### src/rtl/display_scan_ctrl.sv
// display_scan_ctrl
//   Converts a 14-bit binary value to four BCD digits with a sequential
//   double-dabble engine and time-multiplexes them onto a single digit bus.
//
// Parameters
//   REFRESH_DIV : clk cycles spent on each digit slot (2 .. 2^20)
//   BLANK_LZ    : 1 = blank leading zeros (units digit is never blanked)
//
// Ports
//   clk   : system clock, rising edge
//   rst_n : asynchronous active-low reset
//   value : unsigned number to display
//   load  : start a conversion of value (ignored while busy)
//   busy  : conversion in progress (14 cycles)
//   done  : one-cycle pulse when the new digits become visible
//   en    : digit slot select, 0 = thousands .. 3 = units
//   bcd   : digit for the selected slot, 4'hF = blank
module display_scan_ctrl #(
  parameter int unsigned REFRESH_DIV = 100000,
  parameter bit          BLANK_LZ    = 1'b1
) (
  input  logic        clk,
  input  logic        rst_n,
  input  logic [13:0] value,
  input  logic        load,
  output logic        busy,
  output logic        done,
  output logic [1:0]  en,
  output logic [3:0]  bcd
);

  localparam int unsigned PW = $clog2(REFRESH_DIV);
  localparam logic [PW-1:0] PRESC_MAX = PW'(REFRESH_DIV - 1);
  localparam logic [3:0] LAST_STEP = 4'd13;

  typedef enum logic [1:0] {
    S_IDLE,
    S_CONV,
    S_DONE
  } state_t;

  state_t state_q, state_d;

  logic [PW-1:0] presc;
  logic          tick;
  logic [13:0]   bin;
  logic [15:0]   acc;
  logic [15:0]   acc_adj;
  logic [15:0]   acc_shift;
  logic [3:0]    step;
  logic          ovf;
  logic [15:0]   disp;
  logic [15:0]   disp_new;
  logic          start;

  // Refresh prescaler and slot scan; runs regardless of conversion activity.
  assign tick = (presc == PRESC_MAX);

  always_ff @(posedge clk or negedge rst_n) begin
    if (!rst_n) begin
      presc <= '0;
      en    <= '0;
    end else begin
      if (tick) begin
        presc <= '0;
        en    <= en + 2'd1;
      end else begin
        presc <= presc + 1'b1;
      end
    end
  end

  // FSM: state register
  always_ff @(posedge clk or negedge rst_n) begin
    if (!rst_n) state_q <= S_IDLE;
    else        state_q <= state_d;
  end

  // FSM: next state. S_DONE accepts a new load just like S_IDLE.
  always_comb begin
    state_d = state_q;
    case (state_q)
      S_IDLE:  if (load) state_d = S_CONV;
      S_CONV:  if (step == LAST_STEP) state_d = S_DONE;
      S_DONE:  state_d = load ? S_CONV : S_IDLE;
      default: state_d = S_IDLE;
    endcase
  end

  // FSM: outputs
  always_comb begin
    busy = (state_q == S_CONV);
    done = (state_q == S_DONE);
  end

  assign start = load && (state_q != S_CONV);

  // Double-dabble step: add 3 to any digit >= 5, then shift in the next bit.
  always_comb begin
    acc_adj = '0;
    for (int unsigned i = 0; i < 4; i++) begin
      acc_adj[4*i +: 4] = (acc[4*i +: 4] >= 4'd5) ? acc[4*i +: 4] + 4'd3
                                                   : acc[4*i +: 4];
    end
    acc_shift = {acc_adj[14:0], bin[13]};
  end

  // Digits committed on the final step, with overflow and leading-zero blanking.
  always_comb begin
    disp_new = acc_shift;
    if (ovf) begin
      disp_new = '1;
    end else if (BLANK_LZ) begin
      if (acc_shift[15:12] == 4'd0) begin
        disp_new[15:12] = 4'hF;
        if (acc_shift[11:8] == 4'd0) begin
          disp_new[11:8] = 4'hF;
          if (acc_shift[7:4] == 4'd0) disp_new[7:4] = 4'hF;
        end
      end
    end
  end

  always_ff @(posedge clk or negedge rst_n) begin
    if (!rst_n) begin
      bin  <= '0;
      acc  <= '0;
      step <= '0;
      ovf  <= 1'b0;
      disp <= '1;
    end else if (start) begin
      bin  <= value;
      acc  <= '0;
      step <= '0;
      ovf  <= (value > 14'd9999);
    end else if (state_q == S_CONV) begin
      bin  <= {bin[12:0], 1'b0};
      acc  <= acc_shift;
      step <= step + 4'd1;
      if (step == LAST_STEP) disp <= disp_new;
    end
  end

  // Slot mux: en=0 is the leftmost (thousands) digit.
  always_comb begin
    case (en)
      2'd0:    bcd = disp[15:12];
      2'd1:    bcd = disp[11:8];
      2'd2:    bcd = disp[7:4];
      default: bcd = disp[3:0];
    endcase
  end

endmodule
### config.mk
export PLATFORM = asap7
export DESIGN_NAME = display_scan_ctrl
export DESIGN_NICKNAME = d
export VERILOG_FILES = /design/src/rtl/display_scan_ctrl.sv
export SDC_FILE = /design/constraint.sdc
export NUM_CORES = 1
export LEC_CHECK = 0
export BUFFER_PORTS_ARGS = -buffer_cell BUFx4_ASAP7_75t_R
export CORE_MARGIN = 1
export CORE_UTILIZATION = 50
export CORNER = TC
export DETAILED_ROUTE_END_ITERATION = 16
export MAX_ROUTING_LAYER = M5
export PLACE_DENSITY = 0.72
export SYNTH_ARGS = -nofsm -noshare
export SYNTH_HDL_FRONTEND = slang
export SYNTH_SLANG_ARGS = --single-unit
### constraint.sdc
# times in ps, capacitances in fF
create_clock -name clk -period 290 [get_ports clk]
set_input_delay 0 -clock clk [delete_from_list [all_inputs] [get_ports clk]]
set_output_delay 0 -clock clk [all_outputs]
set_load 5 [all_outputs]
==> summary.md, run 1 <==
| Metric | Value |
|---|---|
| Outcome | `complete, no violations` |
| Static leakage | `0.0507 uW` |
| Unrepaired setup endpoints after global routing | `false` |
| Hold Path Class | `in2async` |
| CP required | `337 ps` |
| Dpl ws | `10.6 ps` |
| Syn-to-layout area delta | `24.5%` |
| Largest net degree at the start of global routing | `48` |
| Port Buffers | `24` |
| Net count, final | `541` |
| Clock skew | `6.29 ps` |
| Via-to-Cell Ratio | `6.47` |
| Fin crit period | `282 ps` |
| M3 wire len | `509 um` |
| Maxcap violations | `0` |
| Peak supply drop | `8.38 mV` |
| DRT antenna net count | `0` |
| Worst Tran Pin Value | `210 ps` |
| Slew margin rel. | `0.345` |
| Reg-to-reg critical path startpoint | `presc[10]` |
| Switching portion of total power | `0.382` |
| Clock Latency Late Sink | `65 ps` |
| Post-synthesis xor/xnor area fraction | `0.0375` |
| Reg2Reg Depth | `5` |
| Global route total overflow | `0` |
| Drt first-iter violations | `163` |
| Setup ws final | `8.02 ps` |
| IO Count | `25` |
| Critical Path Start Type | `flip-flop` |
| Number of global-route vias before repair | `3593` |
| Routed WL | `985 um` |
| Die ar. | `158 um2` |
| Tcrit/Tclk final | `0.972` |
| CTS Sinks | `72` |
| Initial core utilization | `0.518` |
| Yosys top cell area share | `0.488` |
| Syn avg cell area | `0.152 um2` |
| Synth area leader | `DFFASRHQNx1` |
| Logic pwr share | `0.464` |
| Distinct cells, synth | `29` |
| Power Internal | `784 uW` |
| R2R Setup Slk | `8 ps` |
| GPL Wtd Cong | `0.569` |
| Die width | `12.6 um` |
| CTS clock-pin slew for the worst setup and hold paths | `36 ps` |
| Routed length per instance | `1.63 um` |
| Dpl hpwl | `697 um` |
| DRC | `0` |
| Yosys warns | `1` |
| Critical Path Fanout Max | `4` |
| 1st-pass router iterations | `4` |
| Clock Power Share | `0.149` |
| Post-synthesis cell area | `55.9 um2` |
| Psw | `485 uW` |
| Crit Path Class | `reg2reg` |
| Fmax | `3.55 GHz` |
| Clock Tree Buf Depth | `2` |
| Share of layout cells above drive strength 1 | `0.342` |
| GRT Util Overall | `0.102` |
| Cells after Synth | `367` |
| Core area | `108 um2` |
| First-pass GRT wire length | `1660 um` |
| Finish-stage setup viols | `0` |
| WL M2 | `384 um` |
| CTS tree | `done` |
| Largest family of logic cells by synthesized area | `compound AO/OA/AOI/OAI gates` |
| Max H-tree Level | `3` |
| Row count | `38` |
| Antenna Cells | `0` |
| Cell Pwr Density | `18200 mW/mm2` |
| WP data arrival | `329 ps` |
| Synth Register Bits | `72` |
| Complex-gate fraction of the synthesized area | `0.230` |
| Die Span Y | `12.6 um` |
| M4 WL post-DR | `75 um` |
| Reg power frac | `0.387` |
| Final hold vios | `0` |
| Routed vias | `3915` |
| Simple-gate portion of the synthesized area | `0.196` |
| Setup TNS | `0 ps` |
| Crit end category | `flip-flop` |
| Sequential fraction of the synthesis area | `0.488` |
| Final Max Tran Viols | `0` |
| Synth area leaders | `DFFASRHQNx1 (49%), NAND2x1 (6.3%), OA211x2 (5.4%)` |
| Synthesized-area fraction occupied by adder cells | `0` |
| CTS buffer count | `9` |
| Crit Reg-Reg Endpoint | `presc[16]` |
| Clock Tree Root | `BUFx2` |
-- worst max path at each step --
stage / slack (ps) / from / endpoint / cells after the start
after floorplan: -11 / presc[1] / presc[16] / 6
after global placement: 18 / presc[4] / presc[11] / 6
after detailed placement: 11 / presc[3] / presc[11] / 6
after CTS: 4 / state_q[0] / busy / 6
after global routing: 0.9 / en[0] / bcd[2] / 5
final: 8 / presc[10] / presc[16] / 5
-- final cells by class --
type / count / area, um2
clock inverter: 1 / 0.0729
clock buffer: 15 / 1.56
multi-input combinational: 248 / 25.9
timing repair buffer: 95 / 8.27
sequential: 72 / 27.3
tap: 76 / 2.22
tie: 72 / 3.15
fill: 567 / 38.4
inverter: 26 / 1.20
-- synth_stat cells --
cell type / number
AND2x2: 8
AND2x4: 1
AND3x1: 13
AND4x1: 7
AO21x1: 23
AO22x1: 1
AOI21x1: 18
AOI22x1: 9
BUFx2: 18
BUFx3: 1
BUFx4f: 1
DFFASRHQNx1: 72
INVx1: 24
INVx2: 1
INVx4: 1
NAND2x1: 40
NAND3x1: 2
NOR2x1: 6
OA211x2: 26
OA21x2: 12
OAI21x1: 26
OR2x2: 9
OR3x1: 26
OR4x1: 6
OR5x1: 2
TIEHIx1: 1
XNOR2x1: 1
XNOR2x2: 7
XOR2x2: 5
-- power groups by stage --
stage	registers, uW	logic, uW	clock network, uW
detailed placement	502	558	0
global route	500	619	203
floorplan	503	445	0
finish	492	589	189
CTS	492	573	192
global placement	500	552	0
-- metal layers --
metal,vias up,track usage,part of all wire
M7,-,-,0
M6,0,-,0
M5,0,0.0234,0.015
M4,20,0.0175,0.076
M3,183,0.159,0.52
M2,2191,0.184,0.39
M1,1521,-,-
-- cells by family (layout without fill, tap and decap cells) --
family                 count (synthesis)  after routing
AND/OR/NAND/NOR                      120            120
flip-flops                            72             72
AO/OA/AOI/OAI                        115            115
buffers and inverters                 46            137
other                                  1             72
XOR/XNOR                              13             13
-- worst max-delay path, cell delays in order (launching register included) --
cell	delay [ps]
DFFASRHQNx1	78
OR4x1	45
OR3x1	39
OR5x1	47
XOR2x2	37
AND2x4	18
-- what timing repair did --
item	in CTS	in global routing
hold endpoints to repair	59	1
resized for setup	5	0
cloned	0	0
endpoints found under the setup margin	1	3
setup buffers	1	9
hold buffers	34	1
-- metrics by stage --
step                hold slack [ps]   util  std cells  power (uW)  area, um2
finish                         9.16  0.645        605        1270       69.6
global route                   5.75  0.645        605        1320       69.6
CTS                            1.19  0.637        595        1260       68.8
detailed placement             24.8  0.597        544        1060       64.5
global placement               24.1  0.597        544        1050       64.5
floorplan                     -26.7      -        438         948       59.0
-- state kept, by name, indices dropped and copies added, names as in the netlist --
| signal | flops |
|---|---|
| bin | 14 |
| ovf | 1 |
| step | 4 |
| disp | 16 |
| acc | 16 |
| state_q | 2 |
| presc | 17 |
| en | 2 |
-- cell usage in the layout (no fill, tap or decap), types with 5 or more instances in the layout --
| cell type | instances |
|---|---|
| AND2x2 | 8 |
| OR2x2 | 9 |
| AND3x1 | 13 |
| AOI22x1 | 9 |
| AOI21x1 | 18 |
| XOR2x2 | 5 |
| INVx1 | 24 |
| AO21x1 | 23 |
| BUFx2 | 46 |
| OA21x2 | 12 |
| OA211x2 | 26 |
| AND4x1 | 7 |
| NAND2x1 | 40 |
| OR3x1 | 26 |
| TIEHIx1 | 72 |
| NOR2x1 | 6 |
| BUFx4 | 24 |
| OAI21x1 | 26 |
| BUFx3 | 34 |
| XNOR2x2 | 7 |
| OR4x1 | 6 |
| DFFASRHQNx1 | 72 |
Note: power is estimated with default switching activity, not from simulation.
==> inputs of run 2 (changes only) <==
--- a/config.mk
+++ b/config.mk
@@ -6,12 +6,13 @@
 export NUM_CORES = 1
 export LEC_CHECK = 0
 export BUFFER_PORTS_ARGS = -buffer_cell BUFx4_ASAP7_75t_R
+export CAP_MARGIN = 15
 export CORE_MARGIN = 1
 export CORE_UTILIZATION = 50
 export CORNER = TC
 export DETAILED_ROUTE_END_ITERATION = 16
 export MAX_ROUTING_LAYER = M5
-export PLACE_DENSITY = 0.72
+export PLACE_DENSITY = 0.7
 export SYNTH_ARGS = -nofsm -noshare
 export SYNTH_HDL_FRONTEND = slang
 export SYNTH_SLANG_ARGS = --single-unit
==> constraint.sdc (replaced) <==
# times in ps, capacitances in fF
create_clock -name clk -period 310 [get_ports clk]
set_input_delay 0 -clock clk [delete_from_list [all_inputs] [get_ports clk]]
set_output_delay 0 -clock clk [all_outputs]
set_load 5 [all_outputs]
==> run 2 against run 1 <==
Effect of this change:
- register-to-register slack gained 10 ps
- die area is the same
- power shrank 9.3%
- global-route usage shrank 0.078 points
- cell count shrank 3.0%
- critical path depth is the same
- clock skew shrank 0.11 ps
- critical endpoint unchanged
- largest power group unchanged
==> summary.md, run 2 (synthesized netlist as in run 1, its figures left out) <==
| Metric | Value |
|---|---|
| Global route total overflow | `0 (unchanged)` |
| Most frequent cells in the layout | `DFFASRHQNx1 (72), TIEHIx1 (72), BUFx2 (45), NAND2x1 (40)` |
| Die ar. | `158 um2 (unchanged)` |
| Via-to-Cell Ratio | `6.53 (+0.93%)` |
| WP data arrival | `341 ps (+12 ps)` |
| Peak supply drop | `7.60 mV (-9.3%)` |
| Net count, final | `523 (-3.3%)` |
| Largest register FFs | `17 (unchanged)` |
| Crit Path Class | `reg2reg` |
| CTS tree | `done` |
| Drt first-iter violations | `154 (-5.5%)` |
| Antenna Cells | `0 (unchanged)` |
| IO Count | `25 (unchanged)` |
| Final Max Tran Viols | `0 (unchanged)` |
| Die width | `12.6 um (unchanged)` |
| Power Internal | `703 uW (-10%)` |
| GRT Util Overall | `0.101 (-0.000779)` |
| Switching portion of total power | `0.390 (+0.00755)` |
| Logic pwr share | `0.434 (-0.030)` |
| CTS buffer count | `9 (unchanged)` |
| Setup TNS | `0 ps (unchanged)` |
| Clock Power Share | `0.155 (+0.006)` |
| Clock Tree Root | `BUFx2` |
| Worst Tran Pin Value | `248 ps (+38.5 ps)` |
| Fillers | `590 (+4.1%)` |
| CP required | `359 ps (+22 ps)` |
| Max H-tree Level | `3 (unchanged)` |
| Port Buffers | `24 (unchanged)` |
| 1st-pass router iterations | `3 (-1)` |
| Slew margin rel. | `0.225 (-0.120)` |
| Largest registers | `presc (17), acc (16), disp (16)` |
| DRC | `0 (unchanged)` |
| Psw | `449 uW (-7.5%)` |
| Row count | `38 (unchanged)` |
| Outcome | `complete, no violations` |
| GPL Wtd Cong | `0.594 (+4.4%)` |
| Share of layout cells above drive strength 1 | `0.319 (-0.0232)` |
| Largest register by flop count | `presc` |
| Routed WL | `956 um (-2.9%)` |
| CTS clock-pin slew for the worst setup and hold paths | `36 ps (about the same)` |
| Critical Path Fanout Max | `4 (unchanged)` |
| First-pass GRT wire length | `1650 um (-0.54%)` |
| Final hold vios | `0 (unchanged)` |
| Clock Tree Buf Depth | `2 (unchanged)` |
| Maxcap violations | `0 (unchanged)` |
| CTS Sinks | `72 (unchanged)` |
| HP Start | `value[1]` |
| Core area | `108 um2 (unchanged)` |
| Fin crit period | `292 ps (+9.90 ps)` |
| Fmax | `3.43 GHz (-3.4%)` |
| Die Span Y | `12.6 um (unchanged)` |
| Clock Latency Late Sink | `65 ps (about the same)` |
| Number of global-route vias before repair | `3595 (+0.056%)` |
| Worst hold margin | `9.39 ps (+0.231 ps)` |
| Syn-to-layout area delta | `21.5%` |
| Critical Path Start Type | `flip-flop` |
| Tcrit/Tclk final | `0.942 (-0.0308)` |
| Reg-to-reg critical path startpoint | `presc[3]` |
| Initial core utilization | `0.518 (unchanged)` |
| DRT antenna net count | `0 (unchanged)` |
| Hold Path Class | `in2reg` |
| Setup crit start | `presc[3]` |
| Reg power frac | `0.411 (+0.024)` |
| Cell Pwr Density | `16900 mW/mm2 (-7.1%)` |
| Largest net degree at the start of global routing | `57 (+19%)` |
| Finish-stage setup viols | `0 (unchanged)` |
| Routed vias | `3834 (-2.1%)` |
| Clock skew | `6.18 ps (-0.107 ps)` |
| Crit end category | `flip-flop` |
| Routed length per instance | `1.63 um (about the same)` |
| Dpl hpwl | `652 um (-6.6%)` |
| Static leakage | `0.0478 uW (-5.7%)` |
| Unrepaired setup endpoints after global routing | `false` |
## run 2: cell count changes in the layout (fill, tap and decap cells not counted), sizes merged
cell and change:
BUF -20, INV +2
## run 2: critical path: stages (launching register included)
cell	delay [ps]
DFFASRHQNx1	73
OR5x1	55
OR3x1	44
OR5x1	48
XOR2x2	38
AND2x4	18
## run 2: power groups by stage
stage | combinational (uW) | clock, uW | sequential [uW]
finish | 499 | 179 | 473
CTS | 501 | 181 | 473
floorplan | 416 | 0 | 471
global placement | 486 | 0 | 480
global route | 528 | 190 | 481
detailed placement | 490 | 0 | 482
## run 2: per-stage QoR
stage | instances | setup slack [ps] | total power, uW | area [um2] | utilization
2_1_floorplan | 438 | 5.13 | 887 | 59.0 | -
3_3_place_gp | 532 | 31.0 | 966 | 63.4 | 0.587
3_5_place_dp | 532 | 26.4 | 972 | 63.4 | 0.587
4_1_cts | 584 | 3.77 | 1160 | 67.7 | 0.627
5_1_grt | 587 | 11.0 | 1200 | 68.0 | 0.629
6_report | 587 | 18.1 | 1150 | 68.0 | 0.629
## run 2: routing by layer
metal	global-route usage	vias up	routed length, um	share of wire
M1	-	1486	-	-
M2	0.185	2167	386	0.40
M3	0.152	158	475	0.50
M4	0.0160	23	66	0.069
M5	0.0293	0	28	0.029
M6	-	0	0	0
M7	-	-	0	0
## run 2: cell type report
type / instances / area [um2] / share of cell area
Clock buffer: 13 / 1.41 / 0.0208
Clock inverter: 3 / 0.248 / 0.00365
Inverter: 26 / 1.20 / 0.0176
Multi-Input combinational cell: 248 / 25.9 / 0.381
Sequential cell: 72 / 27.3 / 0.402
Tap cell: 76 / 2.22 / 0.0326
Tie cell: 72 / 3.15 / 0.0463
Timing Repair Buffer: 77 / 6.56 / 0.0965
## run 2: worst paths after layout
| kind | to | slack, ps | cells past startpoint |
|---|---|---|---|
| max | presc[16] | 18 | 5 |
| max in group asynchronous | acc[12] | 205 | 5 |
| min in group asynchronous | disp[2] | 24 | 5 |
| max reg2reg | presc[16] | 18 | 5 |
| min | bin[1] | 9 | 6 |
| min reg2reg | bin[4] | 50 | 1 |
## run 2: repair_timing
item	CTS	global route
setup endpoints to repair	0	4
setup buffers	0	3
hold buffers	36	0
gates resized for setup	0	0
endpoints found under the hold margin	89	0
==> inputs of run 3 (changes only) <==
--- a/config.mk
+++ b/config.mk
@@ -12,7 +12,7 @@
 export CORNER = TC
 export DETAILED_ROUTE_END_ITERATION = 16
 export MAX_ROUTING_LAYER = M5
-export PLACE_DENSITY = 0.7
+export PLACE_DENSITY_LB_ADDON = 0.25
 export SYNTH_ARGS = -nofsm -noshare
 export SYNTH_HDL_FRONTEND = slang
 export SYNTH_SLANG_ARGS = --single-unit
==> run 3 against run 2 <==
Effect of this change:
- worst hold slack improved by 1.6 ps
- critical path type unchanged
- largest cell class unchanged
- sequential power about the same
- clock power barely moved
- via count up 1.4%
- clock skew shrank 0.38 ps
- cell area decreased by 0.32%
- highest routed layer unchanged
- die area did not move
==> summary.md, run 3 (synthesized netlist as in run 1, its figures left out) <==
| Metric | Value |
|---|---|
| Crit end category | `flip-flop` |
| CTS buffer count | `9 (unchanged)` |
| Fin crit period | `294 ps (+2.42 ps)` |
| Peak supply drop | `8.15 mV (+7.3%)` |
| Net count, final | `520 (-0.57%)` |
| Clock skew | `5.80 ps (-0.384 ps)` |
| Clock Latency Late Sink | `64 ps (about the same)` |
| Initial core utilization | `0.518 (unchanged)` |
| Dpl hpwl | `657 um (+0.78%)` |
| Slew margin rel. | `0.219 (-0.00567)` |
| Via-to-Cell Ratio | `6.66 (+1.9%)` |
| DP Area | `63.4 um2 (unchanged)` |
| Sequential cell area | `27.3 um2 (unchanged)` |
| Final hold vios | `0 (unchanged)` |
| DRT antenna net count | `0 (unchanged)` |
| HP Start | `value[10]` |
| Crit Path Class | `reg2reg` |
| GRT Util Overall | `0.0993 (-0.00190)` |
| Routed length per instance | `1.64 um (+0.93%)` |
| Global route total overflow | `0 (unchanged)` |
| Cell Pwr Density | `17000 mW/mm2 (+0.64%)` |
| Largest register by flop count | `presc` |
| Antenna Cells | `0 (unchanged)` |
| Routed WL | `960 um (+0.42%)` |
| Clock Tree Buf Depth | `2 (unchanged)` |
| Core area | `108 um2 (unchanged)` |
| Static leakage | `0.0472 uW (-1.3%)` |
| Max H-tree Level | `3 (unchanged)` |
| Final Max Tran Viols | `0 (unchanged)` |
| Switching portion of total power | `0.386 (-0.00384)` |
| Die width | `12.6 um (unchanged)` |
| Die Span Y | `12.6 um (unchanged)` |
| Setup crit start | `presc[3]` |
| M3 wire len | `494 um (+4.0%)` |
| Routed vias | `3887 (+1.4%)` |
| GPL Wtd Cong | `0.595 (+0.17%)` |
| First-pass GRT wire length | `1620 um (-1.5%)` |
| Resize count post-CTS | `0 (unchanged)` |
| Drt first-iter violations | `86 (-44%)` |
| Row count | `38 (unchanged)` |
| R2R Setup Slk | `16 ps (-2 ps)` |
| Setup Buffers After CTS | `0 (unchanged)` |
| Psw | `446 uW (-0.67%)` |
| Hold Buf Count CTS | `35 (-2.8%)` |
| Area of the multi-input gates | `25.9 um2 (unchanged)` |
| Design area | `67.8 um2 (-0.32%)` |
| Critical Path Start Type | `flip-flop` |
| M4 WL post-DR | `66 um (unchanged)` |
| Port Buffers | `24 (unchanged)` |
| Non-filler instance count after layout | `584 (-0.51%)` |
| DRC | `0 (unchanged)` |
| Maxcap violations | `0 (unchanged)` |
| Placed Instances | `532 (unchanged)` |
| Syn-to-layout area delta | `21.1%` |
| Die ar. | `158 um2 (unchanged)` |
| 1st-pass router iterations | `4 (+1)` |
| Critical Path Fanout Max | `4 (unchanged)` |
| Setup TNS | `0 ps (unchanged)` |
| CTS clock-pin slew for the worst setup and hold paths | `35 ps (about the same)` |
| Reg power frac | `0.411 (about the same)` |
| Largest net degree at the start of global routing | `57 (unchanged)` |
| CTS Sinks | `72 (unchanged)` |
| WL M2 | `379 um (-1.8%)` |
| Hold Path Class | `in2reg` |
| Logic pwr share | `0.431 (-0.003)` |
| Unrepaired setup endpoints after global routing | `false` |
| CP required | `357 ps (-2 ps)` |
| Clock Power Share | `0.158 (+0.003)` |
| Fmax | `3.40 GHz (-0.82%)` |
| Worst Tran Pin Value | `250 ps (+1.81 ps)` |
| Largest register FFs | `17 (unchanged)` |
| Clock Tree Root | `BUFx2` |
| Tcrit/Tclk final | `0.949 (+0.00781)` |
| WP data arrival | `341 ps (about the same)` |
| Most frequent cells in the layout | `DFFASRHQNx1 (72), TIEHIx1 (72), BUFx2 (46), NAND2x1 (40)` |
| Number of global-route vias before repair | `3565 (-0.83%)` |
| Outcome | `complete, no violations` |
| Reg-to-reg critical path startpoint | `presc[3]` |
| Largest registers | `presc (17), acc (16), disp (16)` |
| Share of layout cells above drive strength 1 | `0.315 (-0.00402)` |
| Power Internal | `709 uW (+0.94%)` |
| IO Count | `25 (unchanged)` |
| Fillers | `565 (-4.2%)` |
| Finish-stage setup viols | `0 (unchanged)` |
| CTS tree | `done` |
run 3: path summary, 6_finish.rpt:
kind,endpoint,depth (start not counted)
max in group asynchronous,acc[15],5
min reg2reg,bin[5],1
max,presc[16],5
max reg2reg,presc[16],5
min in group asynchronous,disp[2],5
min,bin[10],6
run 3: final cells by class:
class / instances / area share
clock buffer: 15 / 0.0241
clock inverter: 1 / 0.00108
inverter: 26 / 0.0176
multi-input combinational: 248 / 0.382
sequential: 72 / 0.403
tap: 76 / 0.0327
tie: 72 / 0.0465
timing repair buffer: 74 / 0.0930
run 3: power by group through the flow:
stage                     registers (uW)  clock network (uW)  logic, uW
after floorplan                      471                   0        416
after global placement               481                   0        483
after detailed placement             483                   0        489
after CTS                            475                 184        499
after global routing                 482                 192        524
final                                475                 182        498
run 3: critical path: stages, from the launching register on:
cell and delay [ps]:
DFFASRHQNx1 74, OR5x1 55, OR3x1 43, OR5x1 48, XOR2x2 38, AND2x4 18
run 3: stage by stage:
| step | setup WS [ps] | total power, uW | utilization | hold WS, ps |
|---|---|---|---|---|
| floorplan | 5.13 | 887 | - | -26.7 |
| global placement | 31.3 | 964 | 0.587 | 40.7 |
| detailed placement | 28.2 | 972 | 0.587 | 40.8 |
| CTS | 18.6 | 1160 | 0.626 | 0.576 |
| global route | 10.3 | 1200 | 0.627 | 5.40 |
| finish | 15.7 | 1160 | 0.627 | 11.0 |
run 3: layer usage:
metal	global-route usage	vias up	share of wire
M6	-	0	0
M1	-	1480	-
M5	0.0257	0	0.021
M4	0.0165	20	0.069
M7	-	-	0
M3	0.154	186	0.51
M2	0.177	2201	0.39
